[src/rtl/gs_rect_pkg.sv]
// Shared types and screen constants for the rectangle pixel writer.
package gs_rect_pkg;

    typedef enum logic [1:0] {
        IDLE = 2'd0,
        SCAN = 2'd1,
        DONE = 2'd2
    } state_t;

    typedef logic [10:0] coord_t;
    typedef logic [7:0]  gs_t;

    localparam int unsigned DEF_SCREEN_W = 640;
    localparam int unsigned DEF_SCREEN_H = 480;

endpackage

[src/rtl/gs_rect_writer_scan_counter.sv]
// Column/row walker for the rectangle; flags describe the position the counter moves to this cycle.
module rect_scan_counter
    import gs_rect_pkg::*;
(
    input  logic   clock,
    input  logic   reset_n,
    input  logic   load,
    input  logic   advance,
    input  coord_t width_in,
    input  coord_t height_in,
    output coord_t col_nxt,
    output coord_t row_nxt,
    output logic   first_col,
    output logic   last_col,
    output logic   first_row,
    output logic   last_row,
    output logic   last_pixel
);

    coord_t w_q, w_d, h_q, h_d;
    coord_t col_q, col_d, row_q, row_d;

    always_comb begin
        w_d   = w_q;
        h_d   = h_q;
        col_d = col_q;
        row_d = row_q;
        if (load) begin
            w_d   = width_in;
            h_d   = height_in;
            col_d = '0;
            row_d = '0;
        end else if (advance) begin
            if (col_q == w_q - 11'd1) begin
                col_d = '0;
                row_d = row_q + 11'd1;
            end else begin
                col_d = col_q + 11'd1;
            end
        end
    end

    always_ff @(posedge clock or negedge reset_n) begin
        if (!reset_n) begin
            w_q   <= '0;
            h_q   <= '0;
            col_q <= '0;
            row_q <= '0;
        end else begin
            w_q   <= w_d;
            h_q   <= h_d;
            col_q <= col_d;
            row_q <= row_d;
        end
    end

    // Next-position flags let the top register pixel_GS together with the coordinate.
    assign col_nxt    = col_d;
    assign row_nxt    = row_d;
    assign first_col  = (col_d == '0);
    assign last_col   = (col_d == w_d - 11'd1);
    assign first_row  = (row_d == '0);
    assign last_row   = (row_d == h_d - 11'd1);
    assign last_pixel = (col_q == w_q - 11'd1) && (row_q == h_q - 11'd1);

endmodule

[src/rtl/gs_rect_writer.sv]
// Commandable, handshaked, screen-clipped rectangle writer for the grayscale framebuffer.
// Optional border shading is built when GS_RECT_BORDER_EN is defined.
module gs_rect_writer
    import gs_rect_pkg::*;
#(
    parameter int unsigned SCREEN_W = DEF_SCREEN_W,
    parameter int unsigned SCREEN_H = DEF_SCREEN_H
)
(
    input  logic   clock,
    input  logic   reset_n,
    input  logic   start,
    input  coord_t x0,
    input  coord_t y0,
    input  coord_t width,
    input  coord_t height,
    input  gs_t    fill_gs,
    input  gs_t    border_gs,
    input  logic   pixel_ready,
    output coord_t x,
    output coord_t y,
    output gs_t    pixel_GS,
    output logic   pixel_write,
    output logic   busy,
    output logic   done
);

    localparam logic [11:0] SCR_W = 12'(SCREEN_W);
    localparam logic [11:0] SCR_H = 12'(SCREEN_H);

    state_t state_q, state_d;
    coord_t x0_q, x0_d, y0_q, y0_d;
    gs_t    fill_q, fill_d, border_q, border_d;
    coord_t x_q, x_d, y_q, y_d;
    gs_t    gs_q, gs_d;
    logic   pw_q, pw_d, busy_q, busy_d, done_q, done_d;

    logic   load, advance;
    coord_t col_nxt, row_nxt;
    logic   first_col, last_col, first_row, last_row, last_pixel;
    logic [11:0] xs, ys;
    logic   clipped;
    gs_t    beat_gs;

    assign load    = (state_q == IDLE) && start;
    assign advance = (state_q == SCAN) && (!pw_q || pixel_ready);

    assign x0_d     = load ? x0        : x0_q;
    assign y0_d     = load ? y0        : y0_q;
    assign fill_d   = load ? fill_gs   : fill_q;
    assign border_d = load ? border_gs : border_q;

    rect_scan_counter u_cnt (
        .clock      (clock),
        .reset_n    (reset_n),
        .load       (load),
        .advance    (advance),
        .width_in   (width),
        .height_in  (height),
        .col_nxt    (col_nxt),
        .row_nxt    (row_nxt),
        .first_col  (first_col),
        .last_col   (last_col),
        .first_row  (first_row),
        .last_row   (last_row),
        .last_pixel (last_pixel)
    );

    // 12-bit sums so an origin near 2047 plus an offset cannot wrap back on-screen.
    assign xs      = {1'b0, x0_d} + {1'b0, col_nxt};
    assign ys      = {1'b0, y0_d} + {1'b0, row_nxt};
    assign clipped = (xs >= SCR_W) || (ys >= SCR_H);

`ifdef GS_RECT_BORDER_EN
    assign beat_gs = (first_col || last_col || first_row || last_row) ? border_d : fill_d;
`else
    logic unused_border;
    assign unused_border = ^{border_d, first_col, last_col, first_row, last_row};
    assign beat_gs = fill_d;
`endif

    always_comb begin
        state_d = state_q;
        x_d     = x_q;
        y_d     = y_q;
        gs_d    = gs_q;
        pw_d    = pw_q;
        busy_d  = busy_q;
        done_d  = 1'b0;
        case (state_q)
            IDLE: begin
                if (start) begin
                    busy_d = 1'b1;
                    if (width == '0 || height == '0) begin
                        state_d = DONE;
                        done_d  = 1'b1;
                    end else begin
                        state_d = SCAN;
                        x_d     = xs[10:0];
                        y_d     = ys[10:0];
                        gs_d    = beat_gs;
                        pw_d    = !clipped;
                    end
                end
            end
            SCAN: begin
                if (advance) begin
                    if (last_pixel) begin
                        state_d = DONE;
                        done_d  = 1'b1;
                        pw_d    = 1'b0;
                    end else begin
                        x_d  = xs[10:0];
                        y_d  = ys[10:0];
                        gs_d = beat_gs;
                        pw_d = !clipped;
                    end
                end
            end
            DONE: begin
                state_d = IDLE;
                busy_d  = 1'b0;
            end
            default: begin
                state_d = IDLE;
                pw_d    = 1'b0;
                busy_d  = 1'b0;
            end
        endcase
    end

    always_ff @(posedge clock or negedge reset_n) begin
        if (!reset_n) begin
            state_q  <= IDLE;
            x0_q     <= '0;
            y0_q     <= '0;
            fill_q   <= '0;
            border_q <= '0;
            x_q      <= '0;
            y_q      <= '0;
            gs_q     <= '0;
            pw_q     <= 1'b0;
            busy_q   <= 1'b0;
            done_q   <= 1'b0;
        end else begin
            state_q  <= state_d;
            x0_q     <= x0_d;
            y0_q     <= y0_d;
            fill_q   <= fill_d;
            border_q <= border_d;
            x_q      <= x_d;
            y_q      <= y_d;
            gs_q     <= gs_d;
            pw_q     <= pw_d;
            busy_q   <= busy_d;
            done_q   <= done_d;
        end
    end

    assign x           = x_q;
    assign y           = y_q;
    assign pixel_GS    = gs_q;
    assign pixel_write = pw_q;
    assign busy        = busy_q;
    assign done        = done_q;

endmodule

[config.mk]
export PLATFORM = asap7
export DESIGN_NAME = gs_rect_writer
export DESIGN_NICKNAME = d
export VERILOG_FILES = /design/src/rtl/gs_rect_pkg.sv /design/src/rtl/gs_rect_writer_scan_counter.sv /design/src/rtl/gs_rect_writer.sv
export SDC_FILE = /design/constraint.sdc
export NUM_CORES = 1
export LEC_CHECK = 0
export BUFFER_PORTS_ARGS = -buffer_cell BUFx2_ASAP7_75t_R
export CAP_MARGIN = 10
export CORE_UTILIZATION = 40
export CORNER = TC
export CTS_BUF_LIST = BUFx8_ASAP7_75t_R
export CTS_CLUSTER_SIZE = 20
export DETAILED_ROUTE_END_ITERATION = 10
export PLACE_DENSITY_LB_ADDON = 0.08
export SETUP_SLACK_MARGIN = 10.0
export SLEW_MARGIN = 20
export SYNTH_ARGS = -nofsm -noshare
export SYNTH_HDL_FRONTEND = slang
export SYNTH_SLANG_ARGS = --single-unit
[constraint.sdc]
# times in ps, capacitances in fF
create_clock -name clock -period 650 [get_ports clock]
set_clock_uncertainty 5 [all_clocks]
set_input_delay 97.5 -clock clock [delete_from_list [all_inputs] [get_ports clock]]
set_output_delay 97.5 -clock clock [all_outputs]
set_load 5 [all_outputs]
==> impl_metrics.ini, run 1 <==
[pwr]
netSwitchingFraction_pct = 39.40
pwr-share-clk_pct = 12.5
p_seq_share_pct = 26.4
peakVddDrop_mv = 2.823
power.switching_uw = 463.9
p_per_area_nw_per_um2 = 9178
p_leak_nw = 94.39
p_int_uw = 713.3
combPwrFrac_pct = 61.0

[clocking]
cts-root-buf = BUFx8
hold_buffers = 0
clock-sinks = 109
htree_num_levels = 3
cts_buffer_depth = 2
ctsResizeCount = 0
tritoncts = built
path_clk_slew_ps = 25
insertion_delay_ps = 61
cts_buffers = 9

[floorplan]
die_area_um2 = 338.2
core-area_um2 = 265.1
start_util_pct = 40.54
rows = 60
die_w_um = 18.39
io_pins = 97
dieHeight_um = 18.39

[outcome]
violations = setup timing
run_status = finished with violations

[synth]
ys.flop_type = DFFASRHQNx1
syn_area_um2 = 107.5
synth_seq_area_share_pct = 38.45
synthCells = 763
synth_top_area_share_pct = 38.45
yosys.area.top_type = DFFASRHQNx1
yosysUniqueCellTypes = 42
yosys-top-cells-area = DFFASRHQNx1 (38%), XNOR2x2 (8.4%), NAND2x1 (5.1%)
yosys_register_bits = 109
synth_area_per_cell_um2 = 0.1408
synthArstFlopShare_pct = 100.0
ys_warn_count = 1

[setup_path]
cp-start-kind = register
crit_slowest_cell = DFFASRHQNx1
critPathMaxFanout = 5
path_class = register to register
critPathLaunch = u_cnt.w_q[2]
required_ps = 689
crit_path_max_incr_delay_ps = 61
ff2ff_path_depth = 22
critPathArrivalTime_ps = 756
worstPathCellList = BUFx6f, AND5x2, AND3x1, XNOR2x2, OR5x1, OR3x1, OR3x1, XOR2x2, AND2x4, FAx1, INVx1, FAx1, INVx1, AND2x2, AO32x1, AO221x1, OA211x2, OAI22x1, XNOR2x1, OR5x1, AND4x1, AO32x2
critPathCaptureType = register
rr_startpoint = u_cnt.w_q[2]
worst-r2r-setup-slack_ps = -66
crit_end = pixel_write
r2r-end = pixel_write

[placement]
dp_hpwl_um = 1723
gp_congestion = 0.5423
port_buffers = 88

[grt]
grt_pass1_wl_um = 3484
grt_overflow = 0
grt_usage_pct = 7.948
grt_max_degree = 66
grt_pass1_vias = 6842

[cells_and_area]
diodes = 0
utilization_pct = 48.39
fillers = 1541
drive_gt1_share_pct = 40.24
area_delta_synth_final_pct = 19.38
num-nets-final = 1066
seqCellArea_um2 = 41.32
multi_input_area_um2 = 59.18

[sta]
max_freq_mhz = 1396
fin_crit_ps = 716.4
worstMarginPinSlew_ps = 159.0
finalSetupViolCount = 6
rsz0062_at_grt = true
finalCritPeriodShare_pct = 110.2
finalHoldViolations = 0
setup_ws_ps = -66.36
drv_slew = 0
tns_ps = -197.1
slew_headroom_pct = 50.32

[route]
vias_per_cell = 6.719
drt_iter0_drc = 161
drt_pass1_iterations = 4
ant_nets = 0
avgRoutedWirePerCell_um = 1.995
post-route-drc-count = 0
vias = 7552
detail_route.wirelength_um = 2242

[job]
maxCapViolations = 0

[worst_hold_path]
min_path_type = input pin to async pin
-- synth_stat cells (all sizes together) (19+ instances only) --
cell and number:
AND2 52, AND3 28, AO21 60, BUF 46, DFFASRHQN 109, INV 73
NAND2 64, NOR2 35, OA21 48, OAI21 19, OR3 24, XNOR2 59
XOR2 26
-- area by class of cell --
class,instances,area share [%]
clock buffers,9,1.228
well taps,120,2.728
repair buffers,163,10.35
tie cells,109,3.717
flip-flops and latches,109,32.21
clock inverters,7,1.137
inverters,73,2.489
multi-input cells,534,46.14
-- placed cells by master (no fill, tap or decap), drive strengths merged, types with 2 or more instances in the layout --
cell type	n
OR4	15
NAND2	64
CKINVDC	2
DFFASRHQN	109
XNOR2	59
AND3	28
AND4	13
MAJ	7
TIEHI	109
NOR2	35
AO32	7
AO221	2
AO21	60
OA21	48
AOI211	7
OA211	9
NAND3	2
INV	78
BUF	172
OR2	16
XOR2	26
OAI21	19
AOI21	6
OR5	13
OA31	4
AND5	7
OR3	24
AND2	52
FA	3
NOR3	3
-- per-layer routing --
| metal | wire length, µm | track usage [%] | vias up |
|---|---|---|---|
| M7 | 0 | 0 | - |
| M6 | 0 | 0 | 0 |
| M5 | 71 | 2.105 | 0 |
| M4 | 111 | 1.591 | 69 |
| M3 | 1120 | 16.12 | 289 |
| M2 | 938 | 19.01 | 4275 |
| M1 | - | - | 2919 |
-- kinds of logic (layout without fill, tap and decap cells) --
group / after synthesis / after routing / synth area share [%]
other: 1 / 109 / 0.04071
adders and majority gates: 10 / 10 / 1.425
buffers and inverters: 119 / 252 / 6.486
xor gates and xnor gates: 85 / 85 / 12.73
AOI/OAI and AO/OA: 167 / 167 / 17.03
and+or+nand+nor: 272 / 272 / 23.84
DFF: 109 / 109 / 38.45
-- worst min path at each step --
stage	startpoint	end	slack, ps	cells past startpoint
6_report	reset_n	fill_q[1]	42	1
4_1_cts	reset_n	fill_q[1]	49	1
3_3_place_gp	fill_q[7]	fill_q[7]	62	2
3_5_place_dp	fill_q[3]	fill_q[3]	62	2
5_1_grt	reset_n	fill_q[1]	45	1
2_1_floorplan	fill_q[0]	fill_q[0]	61	2
-- worst max-delay path, delay by kind of cell (launching register included) --
| kind | cells | cell delay, ps |
|---|---|---|
| xor+xnor | 3 | 92 |
| buf+inv | 3 | 62 |
| compound gates | 5 | 149 |
| simple gates | 9 | 285 |
| fa+ha+maj | 2 | 45 |
| flops | 1 | 61 |
-- what timing repair did --
action | 4_1_cts | 5_1_grt
setup endpoints to repair | 7 | 7
pin swaps | 12 | 7
setup buffers | 3 | 3
-- power groups by stage --
| stage | combinational [mW] | sequential (mW) | clock, mW |
|---|---|---|---|
| CTS | 0.723 | 0.312 | 0.150 |
| global route | 0.751 | 0.315 | 0.156 |
| detailed placement | 0.719 | 0.317 | 0 |
| floorplan | 0.580 | 0.319 | 0 |
| global placement | 0.717 | 0.317 | 0 |
| finish | 0.718 | 0.311 | 0.148 |
-- through the flow --
stage               power (mW)  setup slack [ps]  hold slack (ps)  instances  area, µm²
floorplan               0.8985            -87.40            60.81        871      112.3
global placement         1.034            -70.08            61.52       1104      124.9
detailed placement       1.036            -73.28            62.14       1104      124.9
CTS                      1.185            -69.92            48.89       1122      128.1
global route             1.222            -88.14            45.37       1124      128.3
finish                   1.177            -66.36            42.13       1124      128.3
-- flip-flops by register name, summed over array words and instances (netlist names) --
name / flops
x0_q: 11
y0_q: 11
x: 11
state_q: 2
busy: 1
fill_q: 8
u_cnt.w_q: 11
u_cnt.row_q: 11
done: 1
u_cnt.h_q: 11
u_cnt.col_q: 11
y: 11
pixel_GS: 8
pixel_write: 1
(Power assumes the default switching activity.)
==> inputs of run 2 (changes only) <==
TNS_END_PERCENT = 5   (was unset)
==> run 2 against run 1 <==
Effect of this change: the run still ends with setup timing unresolved; sequential power is essentially flat; count of clock-buffer cells in the layout unchanged; routed wire length fell by 0.76%; critical path depth unchanged; fmax shrank 0.45%; clock power shrank 3%; critical path type unchanged.
==> impl_metrics.ini, run 2 (synthesis gave the netlist of run 1 again) <==
[grt]
grt_max_degree = 110
grt-busiest-layer = M2
grt_pass1_vias = 6828
grt_util_m4_pct = 1.603
gr-usage-m2_pct = 19.06
grtUsagem3_pct = 16.17
grt_overflow = 0
grt_usage_pct = 7.964
grt_pass1_wl_um = 3486

[sta]
finalCritPeriodShare_pct = 110.7
slew_headroom_pct = 61.78
finalSetupViolCount = 6
drv_slew = 0
worstMarginPinSlew_ps = 122.3
rsz0062_at_grt = true
fin_crit_ps = 719.6
max_freq_mhz = 1390
tns_ps = -217.1
setup_ws_ps = -69.61
finalHoldViolations = 0

[cells_and_area]
mostFrequentLayoutCells = DFFASRHQNx1 (109), TIEHIx1 (109), BUFx2 (87)
diodes = 0
final_area_um2 = 129.6
drive_gt1_share_pct = 40.30
area_delta_synth_final_pct = 20.60
num-nets-final = 1067

[outcome]
run_status = finished with violations
violations = setup timing

[route]
detail_route.wirelength_um = 2225
m3_length_um = 1114
post-route-drc-count = 0
drt_iter0_drc = 159
vias = 7360
ant_nets = 0
avgRoutedWirePerCell_um = 1.978
m2_length_um = 934
vias_per_cell = 6.542
wl_m4_um = 106
drt_pass1_iterations = 3

[clocking]
cts_buffer_depth = 2
clock-sinks = 109
tritoncts = built
insertion_delay_ps = 60
htree_num_levels = 3
path_clk_slew_ps = 25
hold_buffers = 0
cts-root-buf = BUFx8
cts_buffers = 9
ctsResizeCount = 0

[pwr]
p_leak_nw = 95.51
p_total_mw = 1.176
peakVddDrop_mv = 3.173
p_per_area_nw_per_um2 = 9074

[placement]
dp_hpwl_um = 1709
gp_congestion = 0.5490
port_buffers = 88
placedInstanceArea_um2 = 125.1

[setup_path]
required_ps = 687
path_class = register to register
critPathCaptureType = register
ff2ff_path_depth = 22
rr_startpoint = u_cnt.w_q[2]
critPathLaunch = u_cnt.w_q[2]
cp-start-kind = register
critPathArrivalTime_ps = 756
critPathMaxFanout = 3
r2r-end = pixel_write
worst-r2r-setup-slack_ps = -70

[floorplan]
die_area_um2 = 338.2
rows = 60
dieHeight_um = 18.39
die_w_um = 18.39
core-area_um2 = 265.1
io_pins = 97
start_util_pct = 40.54

[worst_hold_path]
min_path_type = input pin to async pin

[job]
maxCapViolations = 0
[run 2: timing repair]
item,4_1_cts,5_1_grt
pin swaps,19,2
setup endpoints to repair,7,7
setup buffers,1,0
[run 2: per-layer routing]
metal | share of wire (%) | vias up
M7 | 0 | -
M6 | 0 | 0
M5 | 3.1 | 0
M4 | 4.8 | 66
M3 | 50 | 246
M2 | 42 | 4130
M1 | - | 2918
[run 2: how the worst max path moves through the flow]
stage	cells after the start	slack, ps	to
finish	22	-70	pixel_write
global placement	22	-73	pixel_write
global route	22	-93	pixel_write
detailed placement	22	-77	pixel_write
floorplan	23	-87	pixel_write
CTS	22	-68	pixel_write
[run 2: metrics by stage]
step                      hold WS (ps)  worst slack [ps]  cells  utilization (%)
after floorplan                  60.81            -87.40    871                -
after global routing             28.23            -93.24   1125            48.89
final                            31.44            -69.61   1125            48.89
after detailed placement         61.98            -76.80   1106            47.21
after global placement           61.47            -73.25   1106            47.21
after CTS                        50.52            -67.99   1123            48.56
[run 2: layout make-up]
| cell class | instances | area, µm² |
|---|---|---|
| clock buffer | 9 | 1.575 |
| clock inverter | 7 | 1.925 |
| fill | 1468 | 135.5 |
| inverter | 73 | 3.193 |
| multi-input combinational | 534 | 59.18 |
| sequential | 109 | 41.32 |
| tap | 120 | 3.499 |
| tie | 109 | 4.768 |
| timing repair buffer | 164 | 14.13 |
[run 2: critical path, cell delays in order, from the launching register on]
cell and delay, ps:
DFFASRHQNx1 69, BUFx6f 26, XOR2x2 29, OR5x1 41, AO32x1 33, OR5x1 43, OR3x1 34, OR3x1 32
XOR2x2 28, AND2x4 20, FAx1 23, INVx1 22, FAx1 25, INVx1 18, AND2x2 24, AO32x1 27
AO221x1 33, OA211x2 38, OAI22x1 22, XNOR2x1 29, OR5x1 25, AND4x1 28, AO32x2 27
[run 2: where the power goes]
| group | internal, mW | switching [mW] |
|---|---|---|
| Clock | 0.0579 | 0.0862 |
| Combinational | 0.386 | 0.334 |
| Sequential | 0.272 | 0.0396 |
| Total | 0.716 | 0.460 |
==> inputs of run 3 (changes only) <==
==> constraint.sdc (replaced) <==
# times in ps, capacitances in fF
create_clock -name clock -period 620 [get_ports clock]
set_clock_uncertainty 5 [all_clocks]
set_input_delay 124 -clock clock [delete_from_list [all_inputs] [get_ports clock]]
set_output_delay 124 -clock clock [all_outputs]
set_load 5 [all_outputs]
==> run 3 against run 2 <==
Effect of this change: the flow still finishes with violations (setup timing); flip-flop and latch count did not move; non-clock buffer count up 23; register-to-register slack worse by 26 ps; fmax grew 0.52%; critical endpoint unchanged; largest power group unchanged.
==> impl_metrics.ini, run 3 (synthesis gave the netlist of run 1 again) <==
[setup_path]
crit_buf_inv = 3
crit_family = simple AND/OR/NAND/NOR gates
critPathArrivalTime_ps = 753
ff2ff_path_depth = 22
timing.critical_path.mode_cell = OR5x1
path_class = register to register
required_ps = 658
cp-start-kind = register
crit_slowest_cell = DFFASRHQNx1
crit_path_max_incr_delay_ps = 70
critPathMaxFanout = 3
worst-r2r-setup-slack_ps = -96
cp.depth = 22
r2r-end = pixel_write
critPathLaunch = u_cnt.w_q[2]
worstPathCellList = BUFx6f, XOR2x2, OR5x1, AO32x1, OR5x1, OR3x1, OR3x1, XOR2x2, AND2x4, FAx1, INVx1, FAx1, INVx1, AND2x2, AO32x1, AO221x1, OA211x2, OAI22x1, XNOR2x1, OR5x1, AND4x1, AO32x2
crit_end = pixel_write
rr_startpoint = u_cnt.w_q[2]
critPathCaptureType = register

[cells_and_area]
drive_gt1_share_pct = 41.93
utilization_pct = 49.78
mostFrequentLayoutCells = DFFASRHQNx1 (109), TIEHIx1 (109), BUFx3 (91)
final_area_um2 = 131.9
diodes = 0
area_delta_synth_final_pct = 22.79
num-nets-final = 1090

[sta]
drv_slew = 0
finalCritPeriodShare_pct = 115.5
fin_crit_ps = 715.9
setup_ws_ps = -95.92
max_freq_mhz = 1397
finalSetupViolCount = 8
rsz0062_at_grt = true
tns_ps = -462.2
slew_headroom_pct = 33.52
worstMarginPinSlew_ps = 212.7
finalHoldViolations = 0

[pwr]
power.switching_uw = 493.9
p_leak_nw = 98.83
p_int_uw = 771.3
p_per_area_nw_per_um2 = 9589
netSwitchingFraction_pct = 39.03
peakVddDrop_mv = 3.147
p_seq_share_pct = 25.8
p_total_mw = 1.265
combPwrFrac_pct = 61.6
pwr-share-clk_pct = 12.6

[route]
detail_route.wirelength_um = 2232
post-route-drc-count = 0
avgRoutedWirePerCell_um = 1.944
vias_per_cell = 6.564
vias = 7535
drt_iter0_drc = 142
ant_nets = 0
drt_pass1_iterations = 4

[outcome]
violations = setup timing
run_status = finished with violations

[clocking]
cts-root-buf = BUFx8
htree_num_levels = 3
insertion_delay_ps = 62
cts_buffers = 9
path_clk_slew_ps = 30
tritoncts = built
cts_buffer_depth = 2
clock-sinks = 109

[placement]
placedInstanceArea_um2 = 127.3
port_buffers = 88
gp_congestion = 0.5529
dp_hpwl_um = 1759

[floorplan]
die_w_um = 18.39
core-area_um2 = 265.1
die_area_um2 = 338.2
start_util_pct = 40.54
io_pins = 97
dieHeight_um = 18.39
rows = 60

[grt]
grt_pass1_wl_um = 3467
grt_overflow = 0
grt_max_degree = 60
grt_pass1_vias = 6966
grt_usage_pct = 7.946

[worst_hold_path]
min_path_type = register to register

[job]
maxCapViolations = 0
==> run 3: layer usage <==
metal | part of all wire, % | routed length [µm] | global-route usage, % | up-vias
M7 | 0 | 0 | 0 | -
M6 | 0 | 0 | 0 | 0
M5 | 2.8 | 62 | 1.951 | 0
M4 | 5.1 | 113 | 1.591 | 55
M3 | 49 | 1087 | 15.77 | 267
M2 | 43 | 968 | 19.55 | 4249
M1 | - | - | - | 2964
==> run 3: worst min-delay path by stage <==
| stage | from | end | slack (ps) | cells after the start |
|---|---|---|---|---|
| 4_1_cts | fill_q[7] | fill_q[7] | 61 | 2 |
| 2_1_floorplan | fill_q[0] | fill_q[0] | 61 | 2 |
| 5_1_grt | fill_q[4] | fill_q[4] | 61 | 2 |
| 3_5_place_dp | fill_q[4] | fill_q[4] | 62 | 2 |
| 3_3_place_gp | fill_q[7] | fill_q[7] | 62 | 2 |
| 6_report | fill_q[3] | fill_q[3] | 60 | 2 |
==> run 3: through the flow <==
stage               hold slack, ps  setup slack, ps  cells
finish                       60.43           -95.92   1148
global route                 61.34           -118.9   1148
CTS                          61.06           -99.19   1146
detailed placement           61.93           -108.4   1129
global placement             61.56           -103.9   1129
floorplan                    60.81           -117.4    871
==> run 3: power groups by stage <==
stage / logic [mW] / registers [mW] / clock network (mW)
final: 0.779 / 0.327 / 0.160
after global routing: 0.814 / 0.331 / 0.168
after CTS: 0.781 / 0.328 / 0.163
after detailed placement: 0.778 / 0.334 / 0
after global placement: 0.777 / 0.333 / 0
after floorplan: 0.608 / 0.334 / 0
==> run 3: what timing repair did <==
item	CTS	global route
setup buffers	1	2
setup endpoints to repair	8	9
pin swaps	19	4
hold endpoints to repair	0	0
hold buffers	0	0
resized for setup	0	7
==> run 3: area by class of cell <==
type	instances	area, µm²
Clock buffer	9	1.575
Clock inverter	7	2.479
Fill cell	1498	133.1
Inverter	73	3.193
Multi-Input combinational cell	534	59.53
Sequential cell	109	41.32
Tap cell	120	3.499
Tie cell	109	4.768
Timing Repair Buffer	187	15.59
==> run 3: tightest hold or removal path: cells and delay by family (launching register included) <==
kind / cells / cell delay [ps]
flops: 1 / 58
simple gates: 1 / 10
compound gates: 1 / 17
